## src/rtl/edge_output_streamer.sv

```systemverilog
// Edge-pixel transmitter: buffers hysteresis output in a small FIFO and
// re-emits it as a framed raster stream with SOF/EOL/EOF markers.
module edge_output_streamer #(
  parameter int Image_Width  = 512,
  parameter int Image_Height = 512,
  parameter int FIFO_Depth   = 16
) (
  input  logic       clk,
  input  logic       rstN,
  input  logic       start_frame,
  input  logic [7:0] in_pixel,
  input  logic       in_valid,
  output logic       in_ready,
  output logic [7:0] out_pixel,
  output logic       out_valid,
  input  logic       out_ready,
  output logic       out_sof,
  output logic       out_eol,
  output logic       out_eof,
  output logic       busy,
  output logic       frame_done
);

  localparam int PIX = Image_Width * Image_Height;
  localparam int ICW = $clog2(PIX + 1);
  localparam int CW  = $clog2(Image_Width);
  localparam int RW  = (Image_Height > 1) ? $clog2(Image_Height) : 1;
  localparam int AW  = $clog2(FIFO_Depth);
  localparam int OW  = AW + 1;

  localparam logic [CW-1:0]  COL_LAST = CW'(Image_Width - 1);
  localparam logic [RW-1:0]  ROW_LAST = RW'(Image_Height - 1);
  localparam logic [ICW-1:0] PIX_MAX  = ICW'(PIX);
  localparam logic [OW-1:0]  OCC_MAX  = OW'(FIFO_Depth);

  typedef enum logic [1:0] {
    IDLE,
    STREAM,
    DONE
  } state_t;

  state_t state_q;
  state_t state_d;

  logic [7:0]     mem [FIFO_Depth];
  logic [AW-1:0]  wr_ptr;
  logic [AW-1:0]  rd_ptr;
  logic [OW-1:0]  occ;
  logic [ICW-1:0] in_count;
  logic [CW-1:0]  col;
  logic [RW-1:0]  row;

  logic full;
  logic empty;
  logic push;
  logic pop;
  logic clear;
  logic at_eol;
  logic at_eof;
  logic at_sof;

  assign full  = (occ == OCC_MAX);
  assign empty = (occ == '0);
  assign clear = (state_q == IDLE) && start_frame;

  assign in_ready  = (state_q == STREAM) && !full
                   && (in_count < PIX_MAX);
  assign out_valid = (state_q == STREAM) && !empty;

  assign push = in_valid && in_ready;
  assign pop  = out_valid && out_ready;

  assign at_sof = (row == '0) && (col == '0);
  assign at_eol = (col == COL_LAST);
  assign at_eof = at_eol && (row == ROW_LAST);

  assign out_pixel = out_valid ? mem[rd_ptr] : '0;
  assign out_sof   = out_valid && at_sof;
  assign out_eol   = out_valid && at_eol;
  assign out_eof   = out_valid && at_eof;

  assign busy       = (state_q != IDLE);
  assign frame_done = (state_q == DONE);

  always_comb begin
    state_d = state_q;
    unique case (state_q)
      IDLE:    if (start_frame) state_d = STREAM;
      STREAM:  if (pop && at_eof) state_d = DONE;
      DONE:    state_d = IDLE;
      default: state_d = IDLE;
    endcase
  end

  always_ff @(posedge clk or negedge rstN) begin
    if (!rstN) begin
      state_q <= IDLE;
    end else begin
      state_q <= state_d;
    end
  end

  // Storage needs no reset: the head is masked whenever the FIFO is empty.
  always_ff @(posedge clk) begin
    if (push) begin
      mem[wr_ptr] <= in_pixel;
    end
  end

  always_ff @(posedge clk or negedge rstN) begin
    if (!rstN) begin
      wr_ptr <= '0;
      rd_ptr <= '0;
      occ    <= '0;
    end else if (clear) begin
      wr_ptr <= '0;
      rd_ptr <= '0;
      occ    <= '0;
    end else begin
      if (push) begin
        wr_ptr <= wr_ptr + AW'(1);
      end
      if (pop) begin
        rd_ptr <= rd_ptr + AW'(1);
      end
      unique case ({push, pop})
        2'b10:   occ <= occ + OW'(1);
        2'b01:   occ <= occ - OW'(1);
        default: occ <= occ;
      endcase
    end
  end

  always_ff @(posedge clk or negedge rstN) begin
    if (!rstN) begin
      in_count <= '0;
    end else if (clear) begin
      in_count <= '0;
    end else if (push) begin
      in_count <= in_count + ICW'(1);
    end
  end

  // Raster position follows the output side only, so markers
  // stay frozen on the head pixel under backpressure.
  always_ff @(posedge clk or negedge rstN) begin
    if (!rstN) begin
      col <= '0;
      row <= '0;
    end else if (clear) begin
      col <= '0;
      row <= '0;
    end else if (pop) begin
      if (at_eol) begin
        col <= '0;
        row <= (row == ROW_LAST) ? '0 : row + RW'(1);
      end else begin
        col <= col + CW'(1);
      end
    end
  end

endmodule

```

## config.mk

```make
export PLATFORM = asap7
export DESIGN_NAME = edge_output_streamer
export DESIGN_NICKNAME = d
export VERILOG_FILES = /design/src/rtl/edge_output_streamer.sv
export SDC_FILE = /design/constraint.sdc
export NUM_CORES = 1
export LEC_CHECK = 0
export BUFFER_PORTS_ARGS = -buffer_cell BUFx2_ASAP7_75t_R
export CELL_PAD_IN_SITES_DETAIL_PLACEMENT = 0
export CELL_PAD_IN_SITES_GLOBAL_PLACEMENT = 2
export CORE_AREA = 1.2 1.2 18.3 18.5
export CORNER = WC
export CTS_CLUSTER_DIAMETER = 50
export DETAILED_ROUTE_END_ITERATION = 8
export DIE_AREA = 0 0 19.5 19.7
export PLACE_DENSITY = 0.95
export SLEW_MARGIN = 20
export SYNTH_ARGS = -nofsm -noshare
export SYNTH_HDL_FRONTEND = slang
export SYNTH_SLANG_ARGS = --single-unit
```

## constraint.sdc

```tcl
# times in ps, capacitances in fF
create_clock -name clk -period 1270 [get_ports clk]
set_input_delay 127 -clock clk [delete_from_list [all_inputs] [get_ports clk]]
set_output_delay 127 -clock clk [all_outputs]
set_load 1 [all_outputs]
```

==> flow_metrics.tcl, run 1 <==
set metrics [dict create \
    ys_ff_latch 180 \
    root_buffer "BUFx4" \
    cp_common_cell "BUFx2" \
    m2Wirelength_um 975 \
    peakVddDrop_v 0.001334 \
    synth.distinct_cells 31 \
    dp_slack_ps 512.5 \
    crit_path_top_delay_cell "DFFASRHQNx1" \
    synth_top_cell_area_share_pct 28.29 \
    cp_cell_sequence "INVx1 -> BUFx2 -> OA211x2 -> OA33x2 -> AND3x1 -> BUFx2" \
    required_ps 1143 \
    vias 8495 \
    ant_nets 0 \
    die_h_um 19.70 \
    maxSlewHeadroom_pct 22.34 \
    die_area_um2 384.2 \
    worstMarginPinSlew_ps 248.5 \
    layout.nets 1032 \
    cts_tree "built" \
    coreArea_um2 289.3 \
    cts_buffers 17 \
    worstSetupPathType "reg -> out" \
    instances_no_fill 1156 \
    area_growth_pct 7.106 \
    clock_latency_ps 128 \
    grt_pass1_wl_mm 3.828 \
    start_util_pct 45.60 \
    dp_cells 1122 \
    synth_warnings 1 \
    power_leakage_nw 1494 \
    worstReg2RegStart "occ[0]$_DFFE_PN0P_" \
    wl_per_cell_um 2.048 \
    reg2reg_slack_ps 505 \
    drc 0 \
    period_share_pct 67.07 \
    crit_arrival_ps 725 \
    avgSynthCellArea_um2 0.1325 \
    grtUsageTotal_pct 7.606 \
    start_kind "register" \
    hold_path_class "in -> async" \
    async_reset_ff_share_pct 28.89 \
    yosysTopAreaCell "DFFHQNx1" \
    clockBufferDepth 2 \
    cellPowerDensity_nw_per_um2 4342 \
    cts_resized 0 \
    endpoint_kind "output pin" \
    netlist_area_um2 131.9 \
    synth_area_leaders "DFFHQNx1 28%, DFFASRHQNx1 15%, NAND2x1 14%, OA21x2 10%, OA211x2 6.4%" \
    finClkSkew_ps 8.866 \
    grt_max_degree 86 \
    ctsHoldBuffers 0 \
    synthTopCellsByCount "216 x NAND2x1, 132 x OA21x2, 128 x DFFHQNx1" \
    drt_first_pass_iters 4 \
    slowest_delay_ps 190 \
    tns_ps 0 \
    rsz0062_at_grt "no" \
    ys_seq_area_share_pct 43.23 \
    timing.hold.ws_ps 16.74 \
    clkTransAtPathRegs_ps 27 \
    finalCriticalPeriod_ps 851.8 \
    wl_m3_mm 1.207 \
    synth_ff_type "DFFHQNx1" \
    place_congestion 0.5208 \
    avgViaCountPerCell 7.349 \
    cp_max_fo 24 \
    num_io_pins 28 \
    outcome "finished clean" \
    setup_slack_ps 418.2 \
    cts_htree_levels 4 \
    routed_wl_mm 2.367 \
    setup_viol 0 \
    utilization_pct 48.84 \
    antennaDiodeCount 0 \
    die_x_um 19.50 \
    io_buffers 27 \
    postSynthCellCount 996 \
    first_global_vias 7673 \
    finalHoldViolCount 0 \
    fillers 1456 \
    cts_sinks 180 \
    drt_iter0_markers 245 \
    post-cts-setup-buffers 0 \
    fmax_mhz 1174 \
    cap_violations 0 \
    yosysMostFrequentCell "NAND2x1" \
    m4_length_um 151 \
    num_rows 63 \
    layout-drive-gt1-share_pct 33.30 \
    crit_start "rd_ptr[0]$_DFFE_PN0P_" \
    slew_violations 0 \
    overflow 0 \
    hpwl_mm 1.538 \
]
## sequential cells by signal, summed over array words and instances, names as in the netlist
name      count
mem         128
in_count     19
col           9
row           9
occ           5
rd_ptr        4
wr_ptr        4
state_q       2
## per-stage QoR
| step | cell area (um2) | power [mW] |
|---|---|---|
| after floorplan | 134.2 | 0.4562 |
| after global routing | 141.3 | 0.6356 |
| after detailed placement | 133.8 | 0.4833 |
| after global placement | 133.3 | 0.4816 |
| final | 141.3 | 0.6136 |
| after CTS | 141.1 | 0.6160 |
## critical path, delay by kind of cell, from the launching register on
family | cells | cell delay (ps)
and+or+nand+nor | 1 | 32
buffers and inverters | 3 | 224
DFF | 1 | 190
AOI/OAI and AO/OA | 2 | 146
## kinds of logic (layout without fill, tap and decap cells)
kind of cell | count (synthesis) | in the layout | share of synthesized area [%]
XOR/XNOR | 15 | 15 | 1.823
other | 1 | 52 | 0.03315
AND/OR/NAND/NOR | 373 | 373 | 25.62
flip-flops | 180 | 180 | 43.23
AO/OA/AOI/OAI | 246 | 246 | 20.70
adder cells (fa/ha/maj) | 2 | 2 | 0.3094
buffers and inverters | 179 | 162 | 8.288
## cell type report
cell class | count | area (um2) | share of cell area (%)
clock inverters | 8 | 1.545 | 1.094
clock buffers | 24 | 5.730 | 4.055
multi-input cells | 636 | 63.92 | 45.23
flip-flops and latches | 180 | 57.04 | 40.36
inverters | 91 | 3.980 | 2.817
tie cells | 52 | 2.274 | 1.610
well taps | 126 | 3.674 | 2.600
repair buffers | 39 | 3.149 | 2.229
## power by group
part           total [mW]  internal [mW]  switching [mW]
Clock               0.135         0.0799          0.0547
Sequential          0.239          0.198          0.0409
Combinational       0.240          0.137           0.102
Total               0.614          0.414           0.198
## final timing paths
check | endpoint | cells after the start
worst max-delay path | out_pixel[7] | 6
worst min-delay path | in_count[11]$_DFFE_PN0P_ | 1
worst max register to register | occ[3]$_DFFE_PN0P_ | 10
worst min register to register | in_count[18]$_DFFE_PN0P_ | 1
max in group asynchronous | col[4]$_DFFE_PN0P_ | 2
min in group clk | mem[14][7]$_DFFE_PP_ | 2
## cell usage in the layout, fill, tap and decap left out, types with 4 or more instances in the layout
cell type	n
INVx1	91
XNOR2x2	4
OR3x1	22
BUFx2	32
BUFx4f	4
BUFx24	4
OAI21x1	19
BUFx10	19
AND3x1	34
OR5x1	13
AND4x1	8
NOR2x1	5
AND2x2	20
INVx6	5
TIEHIx1	52
OA33x2	12
OA21x2	132
NAND2x1	216
OR4x1	32
DFFASRHQNx1	52
DFFHQNx1	128
OR2x2	16
OA211x2	72
XOR2x2	11
## per-layer routing
layer	vias up	GRT usage [%]	part of all wire (%)
M2	4778	17.50	41
M4	33	1.839	6.4
M1	3358	-	-
M5	0	1.493	1.4
M6	0	0	0
M7	-	0	0
M3	326	16.01	51
Power figures use the tool's default switching activity.
==> inputs of run 2 (changes only) <==
--- a/config.mk
+++ b/config.mk
@@ -8,12 +8,12 @@
 export BUFFER_PORTS_ARGS = -buffer_cell BUFx2_ASAP7_75t_R
 export CELL_PAD_IN_SITES_DETAIL_PLACEMENT = 0
 export CELL_PAD_IN_SITES_GLOBAL_PLACEMENT = 2
-export CORE_AREA = 1.2 1.2 18.3 18.5
+export CORE_AREA = 1.2 1.2 19.1 19.3
 export CORNER = WC
 export CTS_CLUSTER_DIAMETER = 50
 export DETAILED_ROUTE_END_ITERATION = 8
-export DIE_AREA = 0 0 19.5 19.7
-export PLACE_DENSITY = 0.95
+export DIE_AREA = 0 0 20.3 20.5
+export PLACE_DENSITY = 0.9
 export SLEW_MARGIN = 20
 export SYNTH_ARGS = -nofsm -noshare
 export SYNTH_HDL_FRONTEND = slang
==> constraint.sdc (replaced) <==
# times in ps, capacitances in fF
create_clock -name clk -period 850 [get_ports clk]
set_input_delay 85 -clock clk [delete_from_list [all_inputs] [get_ports clk]]
set_output_delay 85 -clock clk [all_outputs]
set_load 1 [all_outputs]
==> run 2 against run 1 <==
  * Power rose by 46%
  * Largest power group unchanged
  * Sequential share of layout area fell by 0.17 points
  * Hold slack improved by 3.0 ps
  * Final cell count rose by 1.2%
==> flow_metrics.tcl, run 2 (synthesized netlist as in run 1, its figures left out) <==
set metrics [dict create \
    outcome "finished clean" \
    layout_common_cells "216 x NAND2x1, 132 x OA21x2, 128 x DFFHQNx1, 91 x INVx1, 72 x OA211x2" \
    r2r.worst_path.cells 10 \
    crit_arrival_ps 641 \
    period_share_pct 85.37 \
    power_leakage_nw 1488 \
    cts_htree_levels 4 \
    grt_pass1_wl_mm 3.797 \
    fmax_mhz 1378 \
    worstSetupPathType "reg -> out" \
    cp_cell_sequence "BUFx6f -> NAND2x1 -> OA211x2 -> OA33x2 -> AND3x1 -> BUFx2" \
    num_io_pins 28 \
    setup_viol 0 \
    layout_commonest_cell "NAND2x1" \
    reg2reg_slack_ps 202 \
    clockBufferDepth 2 \
    hold_path_class "in -> async" \
    endpoint_kind "output pin" \
    post-cts-setup-buffers 0 \
    cellPowerDensity_nw_per_um2 6327 \
    start_util_pct 41.55 \
    start_kind "register" \
    finalCriticalPeriod_ps 725.7 \
    root_buffer "BUFx4" \
    wl_per_cell_um 2.079 \
    clkTransAtPathRegs_ps 26 \
    peakVddDrop_v 0.001974 \
    ctsHoldBuffers 2 \
    layout-drive-gt1-share_pct 33.82 \
    maxSlewHeadroom_pct 23.41 \
    drc 0 \
    cts_tree "built" \
    rsz0062_at_grt "no" \
    grtUsageTotal_pct 7.112 \
    fillers 1556 \
    die_x_um 20.30 \
    slowest_delay_ps 163 \
    layout.nets 1040 \
    tns_ps 0 \
    finalHoldViolCount 0 \
    drt_iter0_markers 158 \
    clock_latency_ps 129 \
    grt_max_degree 75 \
    drt_first_pass_iters 4 \
    top_regs "mem x128, in_count x19" \
    slew_violations 0 \
    area_growth_pct 7.570 \
    crit_path_top_delay_cell "DFFASRHQNx1" \
    cp_max_fo 74 \
    cts_resized 0 \
    antennaDiodeCount 0 \
    cts_buffers 17 \
    ant_nets 0 \
    cts_sinks 180 \
    hpwl_mm 1.546 \
    place_congestion 0.5116 \
    first_global_vias 7466 \
    largest_register "mem" \
    worstMarginPinSlew_ps 245.1 \
    finClkSkew_ps 8.670 \
    overflow 0 \
    vias 8561 \
    die_h_um 20.50 \
    avgViaCountPerCell 7.317 \
    largest_reg_flops 128 \
    cap_violations 0 \
    coreArea_um2 317.6 \
    num_rows 66 \
    die_area_um2 416.2 \
    fin_total_pwr_mw 0.8979 \
    routed_wl_mm 2.432 \
    io_buffers 27 \
    required_ps 765 \
]
==> run 2: metal layers <==
| layer | vias up | GRT usage (%) | routed length (um) |
|---|---|---|---|
| M1 | 3375 | - | - |
| M2 | 4877 | 17.62 | 1081 |
| M3 | 281 | 13.89 | 1177 |
| M4 | 28 | 1.693 | 130 |
| M5 | 0 | 1.465 | 41 |
| M6 | 0 | 0 | 0 |
| M7 | - | 0 | 0 |
==> run 2: worst paths after layout <==
kind	from	end
hold / removal	rstN	in_count[12]$_DFFE_PN0P_
setup reg to reg	occ[0]$_DFFE_PN0P_	occ[3]$_DFFE_PN0P_
min in group clk	in_pixel[4]	mem[2][4]$_DFFE_PP_
setup / recovery	rd_ptr[1]$_DFFE_PN0P_	out_pixel[5]
max in group asynchronous	rstN	occ[2]$_DFFE_PN0P_
hold reg to reg	in_count[18]$_DFFE_PN0P_	in_count[18]$_DFFE_PN0P_
==> run 2: power by group <==
part           switching, mW  internal (mW)  total, mW  leakage [nW]
registers             0.0586          0.296      0.355           526
clock network         0.0815         0.0977      0.179           118
logic                  0.157          0.206      0.364           844
==> run 2: stage by stage <==
step	setup slack [ps]	area (um2)	util, %	cells	hold WS, ps
after floorplan	207.1	134.2	-	1047	56.75
after global placement	214.4	133.7	42.11	1126	95.75
after detailed placement	207.9	133.7	42.11	1126	96.38
after CTS	128.4	140.7	44.32	1160	19.69
after global routing	94.86	141.9	44.69	1170	16.51
final	124.3	141.9	44.69	1170	19.74
==> run 2: area by class of cell <==
class                   instances  area (um2)  share of cell area, %
clock buffers                  22       4.680                  3.298
clock inverters                10       2.187                  1.541
inverters                      91       3.980                  2.805
multi-input cells             636       63.92                  45.04
flip-flops and latches        180       57.04                  40.19
well taps                     132       3.849                  2.712
tie cells                      52       2.274                  1.603
repair buffers                 47       3.995                  2.815
==> run 2: worst max-delay path: cells and delay by family (launching register included) <==
family                 cells  cell delay (ps)
buffers and inverters      2              139
AND/OR/NAND/NOR            2               55
flip-flops                 1              163
AO/OA/AOI/OAI              2              125
